<file path="src/rtl/ring_rr_arbiter_pkg.sv">
// ring_arb_pkg: state encoding and token helpers shared by the ring arbiter.
// The optional hold timeout is selected with RING_ARB_TIMEOUT_EN.
package ring_arb_pkg;

  // Widest requester vector the helpers handle.
  localparam int MAX_REQ = 32;

  typedef enum logic [1:0] {
    ST_IDLE  = 2'b00,
    ST_GRANT = 2'b01
  } state_e;

  // Binary index of a one-hot vector (0 when empty).
  function automatic logic [4:0] oh2idx(input logic [MAX_REQ-1:0] v);
    logic [4:0] r;
    r = '0;
    for (int i = 0; i < MAX_REQ; i++)
      if (v[i]) r = r | 5'(i);
    return r;
  endfunction

  // Rotate an n-bit one-hot toward the LSB; bit 0 wraps to bit n-1.
  function automatic logic [MAX_REQ-1:0] rotr1(input logic [MAX_REQ-1:0] v, input int n);
    return (v >> 1) | (MAX_REQ'(v[0]) << (n - 1));
  endfunction

endpackage

</file>
<file path="src/rtl/ring_rr_arbiter_if.sv">
// Requester-side bus of the ring arbiter: requests/release in, grant status out.
// The optional hold timeout is selected with RING_ARB_TIMEOUT_EN.
interface ring_rr_arbiter_if #(
  parameter int NUM_REQ = 8,
  parameter int IDX_W   = 3,
  parameter int HOLD_W  = 4
);
  logic               i_enable_n;
  logic [NUM_REQ-1:0] i_req;
  logic               i_release;
  logic [NUM_REQ-1:0] o_grant;
  logic               o_grant_valid;
  logic [IDX_W-1:0]   o_owner_idx;
  logic [NUM_REQ-1:0] o_token;
  logic [HOLD_W-1:0]  o_hold_cnt;
  logic               o_preempt;

  modport master (
    output i_enable_n, i_req, i_release,
    input  o_grant, o_grant_valid, o_owner_idx, o_token, o_hold_cnt, o_preempt
  );

  modport slave (
    input  i_enable_n, i_req, i_release,
    output o_grant, o_grant_valid, o_owner_idx, o_token, o_hold_cnt, o_preempt
  );
endinterface

</file>
<file path="src/rtl/ring_rr_arbiter_pick.sv">
// ring_priority_pick: combinational round-robin pick. Scan starts at the token
// bit and walks toward the LSB, wrapping to the MSB; first set request wins.
// The optional hold timeout of the arbiter is selected with RING_ARB_TIMEOUT_EN.
module ring_priority_pick #(
  parameter int NUM_REQ = 8,
  parameter int IDX_W   = 3
) (
  input  logic [NUM_REQ-1:0] token_i,
  input  logic [NUM_REQ-1:0] req_i,
  output logic [NUM_REQ-1:0] win_o,
  output logic               vld_o
);

  // Priority scan from the token position downward with wrap.
  always_comb begin
    int tidx;
    logic [IDX_W-1:0] sel;
    win_o = '0;
    vld_o = 1'b0;
    tidx  = 0;
    sel   = '0;
    for (int i = 0; i < NUM_REQ; i++)
      if (token_i[i]) tidx = i;
    for (int k = 0; k < NUM_REQ; k++) begin
      sel = IDX_W'((tidx - k + NUM_REQ) % NUM_REQ);
      if (!vld_o && req_i[sel]) begin
        win_o[sel] = 1'b1;
        vld_o      = 1'b1;
      end
    end
  end

endmodule

</file>
<file path="src/rtl/ring_rr_arbiter.sv">
// ring_rr_arbiter: one-hot token round-robin arbiter with grant/hold/release
// sequencing and a hold counter. A forced release after MAX_HOLD cycles of
// contention is compiled in with RING_ARB_TIMEOUT_EN.
module ring_rr_arbiter
  import ring_arb_pkg::*;
#(
  parameter int NUM_REQ  = 8,
  parameter int MAX_HOLD = 4,
  parameter int HOLD_W   = 4,
  parameter int IDX_W    = 3
) (
  input  logic             i_clk,
  input  logic             i_reset_n,
  ring_rr_arbiter_if.slave bus
);

  if (NUM_REQ < 2 || NUM_REQ > MAX_REQ) begin : g_bad_num_req
    $error("ring_rr_arbiter: NUM_REQ out of range");
  end
  if ((1 << HOLD_W) <= MAX_HOLD) begin : g_bad_hold_w
    $error("ring_rr_arbiter: HOLD_W too narrow for MAX_HOLD");
  end
  if (IDX_W != $clog2(NUM_REQ)) begin : g_bad_idx_w
    $error("ring_rr_arbiter: IDX_W must be clog2(NUM_REQ)");
  end

  state_e             state_q;
  logic [NUM_REQ-1:0] grant_q, token_q, token_d, win;
  logic [IDX_W-1:0]   owner_q;
  logic [HOLD_W-1:0]  hold_q;
  logic               preempt_q, win_vld, rel, tmo;

  ring_priority_pick #(.NUM_REQ(NUM_REQ), .IDX_W(IDX_W)) u_pick (
    .token_i (token_q),
    .req_i   (bus.i_req),
    .win_o   (win),
    .vld_o   (win_vld)
  );

  // Release/timeout detection and next token for the current owner.
  always_comb begin
    rel = bus.i_release | ~(|(bus.i_req & grant_q));
`ifdef RING_ARB_TIMEOUT_EN
    tmo = (hold_q == HOLD_W'(MAX_HOLD - 1)) && (|(bus.i_req & ~grant_q));
`else
    tmo = 1'b0;
`endif
    token_d = NUM_REQ'(rotr1(MAX_REQ'(grant_q), NUM_REQ));
  end

  // Grant FSM with registered outputs; release always passes through IDLE.
  always_ff @(posedge i_clk) begin
    if (!i_reset_n) begin
      state_q   <= ST_IDLE;
      grant_q   <= '0;
      owner_q   <= '0;
      token_q   <= {1'b1, {(NUM_REQ-1){1'b0}}};
      hold_q    <= '0;
      preempt_q <= 1'b0;
    end else begin
      preempt_q <= 1'b0;
      case (state_q)
        ST_IDLE: begin
          if (!bus.i_enable_n && win_vld) begin
            state_q <= ST_GRANT;
            grant_q <= win;
            owner_q <= IDX_W'(oh2idx(MAX_REQ'(win)));
            hold_q  <= '0;
          end
        end
        ST_GRANT: begin
          if (rel || tmo) begin
            state_q   <= ST_IDLE;
            grant_q   <= '0;
            owner_q   <= '0;
            hold_q    <= '0;
            token_q   <= token_d;
            // A voluntary release on the timeout cycle is not a preemption.
            preempt_q <= tmo & ~rel;
          end else if (hold_q != '1) begin
            hold_q <= hold_q + 1'b1;
          end
        end
        default: begin
          state_q <= ST_IDLE;
          grant_q <= '0;
          owner_q <= '0;
          hold_q  <= '0;
        end
      endcase
    end
  end

  assign bus.o_grant       = grant_q;
  assign bus.o_grant_valid = (state_q == ST_GRANT);
  assign bus.o_owner_idx   = owner_q;
  assign bus.o_token       = token_q;
  assign bus.o_hold_cnt    = hold_q;
  assign bus.o_preempt     = preempt_q;

endmodule

</file>
<file path="src/flat_wrapper.sv">
// flat-port wrapper written by rule: the top's interface ports become plain ports
module ring_rr_arbiter_flat import ring_arb_pkg::*;
#(
  parameter int NUM_REQ  = 8,
  parameter int MAX_HOLD = 4,
  parameter int HOLD_W   = 4,
  parameter int IDX_W    = 3
)
  (i_clk, i_reset_n, bus_i_enable_n, bus_i_req, bus_i_release, bus_o_grant, bus_o_grant_valid, bus_o_owner_idx, bus_o_token, bus_o_hold_cnt, bus_o_preempt);
  ring_rr_arbiter_if #(.NUM_REQ(NUM_REQ), .IDX_W(IDX_W), .HOLD_W(HOLD_W)) bus_i ();
  input  logic i_clk;
  input  logic i_reset_n;
  input wire logic [$bits(bus_i.i_enable_n)-1:0] bus_i_enable_n;
  input wire logic [$bits(bus_i.i_req)-1:0] bus_i_req;
  input wire logic [$bits(bus_i.i_release)-1:0] bus_i_release;
  output wire logic [$bits(bus_i.o_grant)-1:0] bus_o_grant;
  output wire logic [$bits(bus_i.o_grant_valid)-1:0] bus_o_grant_valid;
  output wire logic [$bits(bus_i.o_owner_idx)-1:0] bus_o_owner_idx;
  output wire logic [$bits(bus_i.o_token)-1:0] bus_o_token;
  output wire logic [$bits(bus_i.o_hold_cnt)-1:0] bus_o_hold_cnt;
  output wire logic [$bits(bus_i.o_preempt)-1:0] bus_o_preempt;
  assign bus_i.i_enable_n = bus_i_enable_n;
  assign bus_i.i_req = bus_i_req;
  assign bus_i.i_release = bus_i_release;
  assign bus_o_grant = bus_i.o_grant;
  assign bus_o_grant_valid = bus_i.o_grant_valid;
  assign bus_o_owner_idx = bus_i.o_owner_idx;
  assign bus_o_token = bus_i.o_token;
  assign bus_o_hold_cnt = bus_i.o_hold_cnt;
  assign bus_o_preempt = bus_i.o_preempt;
  ring_rr_arbiter #(.NUM_REQ(NUM_REQ), .MAX_HOLD(MAX_HOLD), .HOLD_W(HOLD_W), .IDX_W(IDX_W)) u_core (.i_clk(i_clk), .i_reset_n(i_reset_n), .bus(bus_i));
endmodule
</file>
<file path="config.mk">
export PLATFORM = ihp-sg13g2
export DESIGN_NAME = ring_rr_arbiter_flat
export DESIGN_NICKNAME = d
export VERILOG_FILES = /design/src/rtl/ring_rr_arbiter_pkg.sv /design/src/rtl/ring_rr_arbiter_if.sv /design/src/rtl/ring_rr_arbiter_pick.sv /design/src/rtl/ring_rr_arbiter.sv /design/src/flat_wrapper.sv
export SDC_FILE = /design/constraint.sdc
export NUM_CORES = 1
export LEC_CHECK = 0
export ABC_AREA = 1
export BUFFER_PORTS_ARGS = -buffer_cell sg13g2_buf_4
export CELL_PAD_IN_SITES_DETAIL_PLACEMENT = 2
export CELL_PAD_IN_SITES_GLOBAL_PLACEMENT = 2
export CORE_UTILIZATION = 36
export DETAILED_ROUTE_END_ITERATION = 7
export GPL_ROUTABILITY_DRIVEN = 0
export PLACE_DENSITY = 0.92
export SKIP_CTS_REPAIR_TIMING = 1
export SLEW_MARGIN = 5
export SYNTH_ARGS = -nofsm -noshare
export SYNTH_HDL_FRONTEND = slang
export SYNTH_SLANG_ARGS = --single-unit
export TNS_END_PERCENT = 10
</file>
<file path="constraint.sdc">
create_clock -name i_clk -period 5 [get_ports i_clk]
set_input_delay 0.25 -clock i_clk [delete_from_list [all_inputs] [get_ports i_clk]]
set_output_delay 0.25 -clock i_clk [all_outputs]
set_load 0.005 [all_outputs]
</file>
Yosys cells after proc, flatten, opt, wreduce, memory -nomap -nowiden
Index checks and enable logic that the tools add are counted.

Register bits: 25. Word-level logic and storage cells: 160. Input bits: 12.

Reductions and logical operators: 29. Eq/ne operators: 5. Multiplexer cells: 78. $add $sub $neg: 16. $lt $le $gt $ge: 16. Bitwise operators: 11.

Operator list (count): 8-bit 2-to-1 mux (10); 8-bit OR (7); 3-bit 2-to-1 mux (13); 3-bit by 4-bit < comparator with 1-bit output, second input constant (8); 1-bit 2-to-1 mux (26); 3-bit by 1-bit adder with 3-bit output, second input constant (8); 1-bit binary-select mux with 3-bit select (8); 1-bit demux with 3-bit select (8); 3-bit by 1-bit greater-or-equal comparator with 1-bit output, second input constant (8); 1-bit logical AND (16); 8-bit case mux with 2 select lines (1); 2-bit 2-to-1 mux (6); 4-bit 2-to-1 mux (3); 3-bit subtractor, second input constant (4); 8-bit bitwise AND (1); 1-bit zero test (8); 7-bit by 8-bit OR with 8-bit output (1); 4-bit case mux with 2 select lines (1); 8-bit OR reduction (1); 3-bit case mux with 2 select lines (1); 2-bit AND reduction (3); 3-bit by 2-bit subtractor with 3-bit output, second input constant (2); 4-bit by 1-bit adder with 4-bit output, second input constant (1); 2-bit by 1-bit inequality test with 1-bit output, second input constant (2); 8 further kinds (8).

Logic depth before layout (Yosys ltp)
Gate-level depths: netlist of the first run.

Depth in word-level cells: 44. Mapped depth: 26. Mapped depth without buffers: 25.

Hierarchy
From an unflattened synthesis of the first run, not the netlist that was laid out.

Cells, all modules: 411. Area, all modules: 4486.7 um2.

By module, submodules not included: ring_priority_pick (area an instance 2248.0 um2, times used 1, cells each 272); ring_rr_arbiter (area an instance 2238.7 um2, times used 1, cells each 139).

Least setup slack after synthesis of the first run
OpenSTA, ideal clock, no wires.

Path kind: flip-flop to flip-flop. Start point: register u_core.token_q[7], in the netlist u_core.bus.o_token[7]. End point: register u_core.owner_q[1], in the netlist u_core.bus.o_owner_idx[1]. Clock period less this slack: 2052 ps. Required time: 4882 ps. Arrival time: 1934 ps. Buffers on the path: 1. Library setup time: 118 ps. Setup slack: 2948 ps. Cell stages (with the launch flop): 22. Path through: dfrbpq_1 buf_8 nor2_2 inv_2 nor2_2 inv_4 nor2_2 inv_2 nor2_2 inv_4 nand2_2 nand2_2 nand2_2 nand3_1 nor3_2 nand4_1 inv_2 nand2_1 nand2_1 nand2_1 nor2b_1 nand2_1.

Word-level cells in the longest chain between the ends: 37. Elaborated cells on any way between the ends: 123. Classes of those cells: add/sub (15); order compare (16); eq/ne (1); mux (60); bitwise (7); reduce/logical (24).

Ends and longest elaborated chain: start: declaration (RTL line ring_rr_arbiter.sv:28) `logic [NUM_REQ-1:0] grant_q, token_q, token_d, win;`; start signal: assignment (RTL line ring_rr_arbiter.sv:57) `token_q <= {1'b1, {(NUM_REQ-1){1'b0}}};`; start signal: assignment (RTL line ring_rr_arbiter.sv:77) `token_q <= token_d;`; 3-bit 2-to-1 mux (*) (RTL line ring_rr_arbiter_pick.sv:23) `if (token_i[i]) tidx = i;`; parallel branches: the longest is 36 deep, another holds 3-bit by 4-bit < comparator with 1-bit output; end signal: assignment (RTL line ring_rr_arbiter.sv:67) `owner_q <= IDX_W'(oh2idx(MAX_REQ'(win)));`; end: declaration (RTL line ring_rr_arbiter.sv:29) `logic [IDX_W-1:0] owner_q;`.

Every way passes the cells marked *. The select of a mux whose other input is x is not followed. A chain may end at the register's enable or synchronous reset.

Worst setup path after layout of the first run
Start point: register u_core.token_q[7], in the netlist u_core.bus.o_token[7]. End point: register u_core.grant_q[6], in the netlist u_core.bus.o_grant[6].

Word-level cells in the longest chain between the ends: 29. Elaborated cells on any way between the ends: 114. Classes of those cells: add/sub (15); order compare (16); eq/ne (1); mux (51); bitwise (7); reduce/logical (24).

Ends and longest elaborated chain: 3-bit 2-to-1 mux (*) (RTL line ring_rr_arbiter_pick.sv:23); parallel branches: the longest is 28 deep, another holds 3-bit by 4-bit < comparator with 1-bit output; end signal: assignment (RTL line ring_rr_arbiter.sv:66) `grant_q <= win;`; end: declaration (RTL line ring_rr_arbiter.sv:28).

Marked as above.

==> out/qor.yml, run 1 <==
detail_route.iter0.violations: 161
rsz0062_at_grt: "no"
drt-pass1-iter-count: 4
post-dp-hpwl_um: 11360
reg2reg_depth: 20
max-vdd-ir-drop_uv: 2023
yosys_register_bits: 24
hold_path.startpoint: "i_reset_n"
metal3_usage: 0.1261
fin_crit_ns: 2.780
r2r_setup_slack_ns: 2.22
postSynthAreaPerCell_um2: 10.14
netlist.top_cell.by_area: "dfrbpq_1"
wl_metal4_um: 498
multi_input_area_mm2: 0.002945
chipHeight_um: 147.5
route.vias.total: 3029
grt_max_degree: 9
top_level_pins: 37
ctsLongestPathBuffers: 2
finalSetupViolations: 0
count_of_different_cell_masters_after_synthesis: 28
timing_max_transition_violations_final: 0
post-place-cells: 515
worst_setup_path_start_kind: "flop"
worst_slew_margin_rel: 0.8165
post-route-drc-count: 0
cts_tree: "done"
timing.max_cap.violations: 0
sequential_element_share_of_the_synthesized_area: 0.2583
antenna_violations_before_repair: 0
global_route.overflow_total: 0
timing.critical_path.to_type: "flop"
port-buffer-count: 35
grt_first_pass_wirelength_um: 21890
n_antenna_cell: 0
cts_inserted_buffers: 5
core-area_mm2: 0.01226
netlist_instances: 449
worstReg2RegEnd: "u_core.bus.o_grant[6]"
yosysTopAreaCellShare: 0.2583
static-leakage-power_nw: 429.0
finalCritPeriodShare: 0.5560
start_util: 0.3713
metal3RoutedLength_um: 5540
fin_tns_setup_ns: 0
ys_warn_count: 1
busiest_layer: "Metal2"
worstPathRequired_ns: 5.06
area_growth_syn_to_layout_pct: 16.98
final_common_cell: "nand2_1"
wirelength_metal2_um: 7507
instances_no_fill: 520
final_hold_viol_count: 0
layout.filler_cells: 960
crit_type: "reg -> reg"
track_usage: 0.08765
gr-usage-metal2: 0.2364
final_nets: 534
worstSkewPairLatency_ns: 0.19
floorplan.die.width_um: 147.5
clock_skew_ns: 0.007783
drt-wirelength-per-cell_um: 26.05
rows: 29
power_density_mw_per_mm2: 115.7
fanout_violations: 0
data_arrival_time_of_the_worst_path_ns: 2.84
post_route_cells_drive_above_1_share: 0.1269
min_to: "u_core.state_q[0]"
hold_path.class: "in -> reg"
htree_levels: 2
status: "finished, final reports clean"
postRouteAntennaNets: 0
fraction_of_the_core_area_covered_by_cells_at_the_end_of_the_flow: 0.4344
clock_sink_count: 24
reg2reg_from: "u_core.bus.o_token[7]"
sequential_cell_area_mm2: 0.001176
highest_clock_rate_ghz: 0.3597
wirelength_um: 13550
mostFrequentLayoutCells: "nand2_1, nor2_1, nand3_1"
clock_tree.root_cell: "buf_4"
design.die.area_mm2: 0.02174
via_per_inst: 5.825
metal4_grt_util: 0.001704
worstPathMaxFanout: 8
num_tap_cells: 0
clkTransAtPathRegs_ns: 0.05
worstMarginPinSlew_ns: 0.4600
mappedNetlistArea_mm2: 0.004552
grt_pass1_vias: 3263
timing.hold.worst_path_depth: 2
netlist_top_cells_area: "dfrbpq_1, nand2_1, nand3_1"
-- routing by layer --
| metal | share of wire | vias up |
|---|---|---|
| Metal1 | - | 1572 |
| Metal4 | 0.037 | 0 |
| Metal5 | 0 | - |
| Metal2 | 0.55 | 1377 |
| Metal3 | 0.41 | 80 |
-- flip-flops by register name, summed over array words and instances (netlist names) --
name	flops
u_core.bus.o_token	8
u_core.state_q	1
u_core.bus.o_hold_cnt	4
u_core.bus.o_grant	8
u_core.bus.o_owner_idx	3
-- synth_stat cells, drive strengths merged --
| cell | number |
|---|---|
| dfrbpq | 24 |
| a21o | 1 |
| a22oi | 3 |
| o21ai | 20 |
| nand3 | 59 |
| nand2b | 1 |
| and3 | 1 |
| buf | 9 |
| nor2 | 75 |
| nor4 | 1 |
| a21oi | 14 |
| a221oi | 2 |
| tiehi | 1 |
| nand2 | 160 |
| inv | 54 |
| nand3b | 1 |
| tielo | 1 |
| nand4 | 4 |
| nor2b | 4 |
| nor3 | 14 |
-- critical path, cell delays in order, from the launching register on --
cell and delay (ns):
dfrbpq_1 0.20, buf_1 0.17, inv_1 0.15, buf_1 0.18, buf_1 0.22, nand3_1 0.18
nand2_1 0.15, nand2_1 0.12, nand2_2 0.05, nand2_2 0.05, nand2_2 0.03, nand3_1 0.18
nor3_2 0.16, nand4_1 0.16, nand2_1 0.14, nand2_2 0.11, nand2_2 0.07, nand2_2 0.10
inv_2 0.09, nand2_1 0.07, o21ai_1 0.05
-- kinds of logic (layout without fill, tap and decap cells) --
group,after synthesis,count (layout),synth area share
DFF,24,24,0.2583
other,2,25,0.003189
buffers and inverters,63,111,0.09167
and+or+nand+nor,320,320,0.5628
AOI/OAI and AO/OA,40,40,0.08407
-- final cells by class --
cell class	instances	share of cell area
clock buffers	5	0.01363
inverters	54	0.05997
multi-input cells	360	0.5530
flip-flops and latches	24	0.2208
tie cells	25	0.03407
repair buffers	52	0.1186
-- per-stage QoR --
| step | instance area (um^2) | setup slack (ns) | hold WS (ns) | power (mW) |
|---|---|---|---|---|
| floorplan | 4719 | 2.948 | 0.2734 | 0.4508 |
| global placement | 5253 | 2.354 | 0.2812 | 0.5294 |
| detailed placement | 5253 | 2.234 | 0.2881 | 0.5407 |
| CTS | 5325 | 2.194 | 0.2320 | 0.6184 |
| global route | 5325 | 1.869 | 0.2275 | 0.6604 |
| finish | 5325 | 2.220 | 0.2380 | 0.6160 |
-- report_power, final --
part	internal, mW	switching (mW)
clock	0.0369	0.0402
sequential	0.279	0.00979
combinational	0.0786	0.171
total	0.395	0.221
-- how the worst max path moves through the flow --
stage | from | endpoint | cells after the start
5_1_grt | u_core.bus.o_token[7] | u_core.bus.o_grant[7] | 20
3_3_place_gp | u_core.bus.o_token[7] | u_core.bus.o_grant[6] | 20
4_1_cts | u_core.bus.o_token[7] | u_core.bus.o_grant[6] | 20
6_report | u_core.bus.o_token[7] | u_core.bus.o_grant[6] | 20
2_1_floorplan | u_core.bus.o_token[7] | u_core.bus.o_owner_idx[1] | 21
3_5_place_dp | u_core.bus.o_token[7] | u_core.bus.o_grant[6] | 20
(Power assumes the default switching activity.)
==> inputs of run 2 (changes only) <==
Settings changed: CORE_UTILIZATION 36 to 34, PLACE_DENSITY 0.92 to 0.88.
Clock period 5 ns to 2.7 ns, I/O delays scaled along.
==> out/qor.yml, run 2 (synthesized netlist as in run 1, its figures left out) <==
final_hold_viol_count: 0  # unchanged
clock_skew_ns: 0.002018  # was 0.007783 ns
final_nets: 548  # was 534
post-route-drc-count: 0  # unchanged
finalSetupViolations: 0  # unchanged
grt_first_pass_wirelength_um: 22030  # was 21890 um
worstMarginPinSlew_ns: 0.3984  # was 0.4600 ns
top_level_pins: 37  # unchanged
cts_inserted_buffers: 5  # unchanged
postRouteAntennaNets: 0  # unchanged
htree_levels: 2  # unchanged
fin_crit_ns: 2.533  # was 2.780 ns
via_per_inst: 5.951  # was 5.825
design_power_total_mw: 1.177  # was 0.6160 mW
cts_tree: "done"  # unchanged
max-vdd-ir-drop_uv: 5522  # was 2023 uV
finalCritPeriodShare: 0.9383  # was 0.5560
start_util: 0.3485  # was 0.3713
clkTransAtPathRegs_ns: 0.05  # about the same
timing.max_cap.violations: 0  # unchanged
worst_hold_slack_ns: 0.1251  # was 0.2380 ns
global_route.overflow_total: 0  # unchanged
dr.max_layer_used: "Metal5"  # was Metal4
crit_path_max_incr_delay_ns: 0.26  # was 0.22 ns
post-place-cells: 516  # was 515
drt-pass1-iter-count: 4  # unchanged
crit_path_top_delay_cell: "o21ai_1"  # was buf_1
clock_tree.root_cell: "buf_4"  # unchanged
hold_path.class: "in -> reg"  # unchanged
worstSkewPairLatency_ns: 0.19  # about the same
timing.critical_path.to_type: "flop"  # unchanged
n_antenna_cell: 0  # unchanged
grt_max_degree: 9  # unchanged
list_of_cells_traversed_by_the_critical_path: "nor2_1 -> inv_1 -> o21ai_1 -> inv_4 -> nand3_1 -> nand2_1 -> o21ai_1 -> nand2_1 -> nand2_1 -> nand3_1 -> buf_2 -> nor2_1 -> nand2_1 -> nand2_1 -> nor2_1 -> nand2_1 -> nor2_1 -> nand3_1 -> nand2_1 -> nand2_1"  # was buf_1 -> inv_1 -> buf_1 -> buf_1 -> nand3_1 -> nand2_1 -> nand2_1 -> nand2_2 -> nand2_2 -> nand2_2 -> nand3_1 -> nor3_2 -> nand4_1 -> nand2_1 -> nand2_2 -> nand2_2 -> nand2_2 -> inv_2 -> nand2_1 -> o21ai_1
final_common_cell: "nand2_1"  # unchanged
floorplan.die.width_um: 150.7  # was 147.5 um
clock_sink_count: 24  # unchanged
design.die.area_mm2: 0.02271  # was 0.02174 mm^2
rows: 30  # was 29
dpl_cell_area_mm2: 0.005260  # was 0.005253 mm^2
instances_no_fill: 534  # was 520
mostFrequentLayoutCells: "nand2_1, nor2_1, nand3_1"  # unchanged
static-leakage-power_nw: 476.7  # was 429.0 nW
rsz0062_at_grt: "yes"  # was no
sequential_cell_area_mm2: 0.001176  # unchanged
worst_slew_margin_rel: 0.8411  # was 0.8165
grt_pass1_vias: 3254  # was 3263
area_growth_syn_to_layout_pct: 20.17  # was 16.98%
track_usage: 0.08641  # was 0.08765
multi_input_area_mm2: 0.002967  # was 0.002945 mm^2
timing.critical_path.max_delay_family: "simple AND/OR/NAND/NOR gates"  # unchanged
cpMostUsedCell: "nand2_1"  # was nand2_2
route.vias.total: 3178  # was 3029
wirelength_metal2_um: 8485  # was 7507 um
metal3RoutedLength_um: 5742  # was 5540 um
data_arrival_time_of_the_worst_path_ns: 2.61  # was 2.84 ns
core-area_mm2: 0.01306  # was 0.01226 mm^2
num_tap_cells: 0  # unchanged
drt-wirelength-per-cell_um: 27.38  # was 26.05 um
layout.filler_cells: 1002  # was 960
ctsLongestPathBuffers: 2  # unchanged
status: "finished, final reports clean"  # unchanged
detail_route.iter0.violations: 186  # was 161
post-dp-hpwl_um: 11660  # was 11360 um
antenna_violations_before_repair: 0  # unchanged
wl_metal4_um: 338  # was 498 um
worstPathRequired_ns: 2.78  # was 5.06 ns
path_buf_inv: 3  # was 5
power_density_mw_per_mm2: 215.2  # was 115.7 mW/mm^2
worst_setup_path_start_kind: "flop"  # unchanged
port-buffer-count: 35  # unchanged
worstPathMaxFanout: 7  # was 8
crit_type: "reg -> reg"  # unchanged
fanout_violations: 0  # unchanged
fin_area_mm2: 0.005470  # was 0.005325 mm^2
highest_clock_rate_ghz: 0.3947  # was 0.3597 GHz
timing_max_transition_violations_final: 0  # unchanged
chipHeight_um: 150.7  # was 147.5 um
timing.final.ws_setup_ns: 0.1667  # was 2.220 ns
dpl_worst_slack_ns: 0.1154  # was 2.234 ns
post_route_cells_drive_above_1_share: 0.1423  # was 0.1269
wirelength_um: 14620  # was 13550 um
-- run 2: where the power goes --
part | switching (mW) | total [mW] | internal, mW
combinational | 0.338 | 0.495 | 0.157
clock | 0.0763 | 0.145 | 0.0684
sequential | 0.0192 | 0.537 | 0.518
total | 0.434 | 1.18 | 0.743
-- run 2: final timing paths --
check	start	end	slack, ns	cells past startpoint
worst max-delay path	u_core.bus.o_token[4]	u_core.bus.o_owner_idx[1]	0.17	20
worst min-delay path	i_reset_n	u_core.state_q[0]	0.13	2
worst max register to register	u_core.bus.o_token[4]	u_core.bus.o_owner_idx[1]	0.17	20
worst min register to register	u_core.bus.o_token[0]	u_core.bus.o_token[0]	0.30	2
-- run 2: metal layers --
metal,global-route usage,up-vias
Metal1,-,1603
Metal2,0.2381,1502
Metal3,0.1211,64
Metal4,0,9
Metal5,0,-
-- run 2: cell type report --
cell class                      instances  share of cell area
Inverter                               54             0.05837
Clock buffer                            5             0.01327
Multi-Input combinational cell        360              0.5423
Tie cell                               25             0.03317
Sequential cell                        24              0.2149
Timing Repair Buffer                   66              0.1380
-- run 2: worst reg2reg max path: stages (launching register included) --
cell	delay (ns)
dfrbpq_1	0.21
nor2_1	0.07
inv_1	0.06
o21ai_1	0.26
inv_4	0.08
nand3_1	0.10
nand2_1	0.17
o21ai_1	0.23
nand2_1	0.09
nand2_1	0.13
nand3_1	0.21
buf_2	0.17
nor2_1	0.13
nand2_1	0.11
nand2_1	0.09
nor2_1	0.05
nand2_1	0.04
nor2_1	0.05
nand3_1	0.06
nand2_1	0.06
nand2_1	0.05
-- run 2: stage by stage --
stage | util | setup TNS, ns
finish | 0.4188 | 0
floorplan | - | 0
global placement | 0.4026 | 0
CTS | 0.4082 | 0
global route | 0.4188 | -0.2804
detailed placement | 0.4026 | 0
==> inputs of run 3 (changes only) <==
Clock period 2.7 ns to 2.8 ns, I/O delays scaled along.
==> out/qor.yml, run 3 (synthesized netlist as in run 1, its figures left out) <==
fanout_violations: 0  # unchanged
worstPathRequired_ns: 2.86  # was 2.78 ns
rsz0062_at_grt: "no"  # was yes
postRouteAntennaNets: 0  # unchanged
status: "finished, final reports clean"  # unchanged
floorplan.die.width_um: 150.7  # unchanged
post_route_cells_drive_above_1_share: 0.1286  # was 0.1423
start_util: 0.3485  # unchanged
cts_inserted_buffers: 5  # unchanged
fraction_of_the_core_area_covered_by_cells_at_the_end_of_the_flow: 0.4085  # was 0.4188
reg2reg_from: "u_core.bus.o_token[2]"  # was u_core.bus.o_token[4]
crit_type: "reg -> reg"  # unchanged
sequential_cell_area_mm2: 0.001176  # unchanged
ctsLongestPathBuffers: 2  # unchanged
dpl_cell_area_mm2: 0.005253  # was 0.005260 mm^2
htree_levels: 2  # unchanged
design_power_total_mw: 1.107  # was 1.177 mW
worstPathMaxFanout: 7  # unchanged
top_level_pins: 37  # unchanged
track_usage: 0.08565  # was 0.08641
mostFrequentLayoutCells: "nand2_1, nor2_1, nand3_1"  # unchanged
fin_tns_setup_ns: 0  # unchanged
finalSetupViolations: 0  # unchanged
grt_first_pass_wirelength_um: 21900  # was 22030 um
area_growth_syn_to_layout_pct: 17.22  # was 20.17%
drt-wirelength-per-cell_um: 26.58  # was 27.38 um
clock_sink_count: 24  # unchanged
dpl_worst_slack_ns: 0.2050  # was 0.1154 ns
worstSkewPairLatency_ns: 0.19  # about the same
timing.max_cap.violations: 0  # unchanged
worst_setup_path_start_kind: "flop"  # unchanged
r2r_setup_slack_ns: 0.29  # was 0.17 ns
min_to: "u_core.state_q[0]"  # unchanged
grt_max_degree: 9  # unchanged
timing.final.ws_setup_ns: 0.2946  # was 0.1667 ns
detail_route.iter0.violations: 193  # was 186
num_tap_cells: 0  # unchanged
fin_crit_ns: 2.505  # was 2.533 ns
hold_path.class: "in -> reg"  # unchanged
design.die.area_mm2: 0.02271  # unchanged
core-area_mm2: 0.01306  # unchanged
max-vdd-ir-drop_uv: 4472  # was 5522 uV
static-leakage-power_nw: 480.3  # was 476.7 nW
power_density_mw_per_mm2: 207.4  # was 215.2 mW/mm^2
data_arrival_time_of_the_worst_path_ns: 2.56  # was 2.61 ns
wirelength_um: 13850  # was 14620 um
cts_tree: "done"  # unchanged
worst_hold_slack_ns: 0.1265  # was 0.1251 ns
route.vias.total: 3056  # was 3178
grt_pass1_vias: 3263  # was 3254
clkTransAtPathRegs_ns: 0.05  # about the same
finalCritPeriodShare: 0.8948  # was 0.9383
rows: 30  # unchanged
worstReg2RegEnd: "u_core.bus.o_grant[6]"  # was u_core.bus.o_owner_idx[1]
chipHeight_um: 150.7  # unchanged
post-dp-hpwl_um: 11680  # was 11660 um
n_antenna_cell: 0  # unchanged
final_common_cell: "nand2_1"  # unchanged
drt-pass1-iter-count: 4  # unchanged
post-route-drc-count: 0  # unchanged
layout.filler_cells: 1021  # was 1002
timing_max_transition_violations_final: 0  # unchanged
global_route.overflow_total: 0  # unchanged
port-buffer-count: 35  # unchanged
post-place-cells: 515  # was 516
final_hold_viol_count: 0  # unchanged
reg2reg_depth: 24  # was 20
antenna_violations_before_repair: 0  # unchanged
via_per_inst: 5.866  # was 5.951
clock_skew_ns: 0.004720  # was 0.002018 ns
timing.critical_path.to_type: "flop"  # unchanged
multi_input_area_mm2: 0.002948  # was 0.002967 mm^2
worstMarginPinSlew_ns: 0.4444  # was 0.3984 ns
timing.hold.worst_path_depth: 2  # unchanged
fin_area_mm2: 0.005336  # was 0.005470 mm^2
final_nets: 535  # was 548
hold_path.startpoint: "i_reset_n"  # unchanged
instances_no_fill: 521  # was 534
clock_tree.root_cell: "buf_4"  # unchanged
highest_clock_rate_ghz: 0.3991  # was 0.3947 GHz
worst_slew_margin_rel: 0.8228  # was 0.8411
[run 3: cell types whose count changed in the layout (fill, tap and decap cells not counted), sizes merged]
cell	previous run	this run
buf	71	58
[run 3: worst max path at each step]
stage | start | endpoint | slack (ns) | depth (start not counted)
2_1_floorplan | u_core.bus.o_token[7] | u_core.bus.o_owner_idx[1] | 0.75 | 21
3_3_place_gp | u_core.bus.o_token[2] | u_core.bus.o_grant[7] | 0.41 | 23
3_5_place_dp | u_core.bus.o_token[2] | u_core.bus.o_grant[6] | 0.21 | 23
4_1_cts | u_core.bus.o_token[2] | u_core.bus.o_grant[6] | 0.16 | 23
5_1_grt | u_core.bus.o_token[2] | u_core.bus.o_grant[6] | 0.002 | 24
6_report | u_core.bus.o_token[2] | u_core.bus.o_grant[6] | 0.29 | 24
[run 3: layer usage]
| layer | share of wire | up-vias | wire length (um) | GRT usage |
|---|---|---|---|---|
| Metal5 | 0 | - | 0 | 0 |
| Metal4 | 0.017 | 0 | 233 | 0 |
| Metal3 | 0.42 | 44 | 5761 | 0.1266 |
| Metal2 | 0.57 | 1438 | 7854 | 0.2275 |
| Metal1 | - | 1574 | - | - |
[run 3: power breakdown]
group | switching (mW) | internal (mW) | total, mW
logic | 0.308 | 0.142 | 0.449
registers | 0.0180 | 0.499 | 0.517
clock network | 0.0737 | 0.0659 | 0.140
total | 0.399 | 0.707 | 1.11
[run 3: worst max-delay path, cell delays in order, from the launching register on]
cell and delay (ns):
dfrbpq_1 0.21, inv_2 0.04, nand2_1 0.05, nand2_1 0.04, nand2_1 0.05, nand2_1 0.06, nand2_2 0.11, nand2_2 0.06
buf_1 0.16, nand2_1 0.13, nand2_1 0.13, nand2_1 0.11, nand2_2 0.05, nand2_2 0.05, nand2_2 0.04, nand3_1 0.11
nor3_2 0.15, nand4_1 0.15, nand2_1 0.14, nand2_2 0.12, nand2_2 0.08, nand2_2 0.12, inv_2 0.09, nand2_1 0.07
o21ai_1 0.05
[run 3: area by class of cell]
cell class / instances / share of cell area
timing repair buffer: 53 / 0.1197
inverter: 54 / 0.05984
sequential: 24 / 0.2203
multi-input combinational: 360 / 0.5525
tie: 25 / 0.03400
clock buffer: 5 / 0.01360
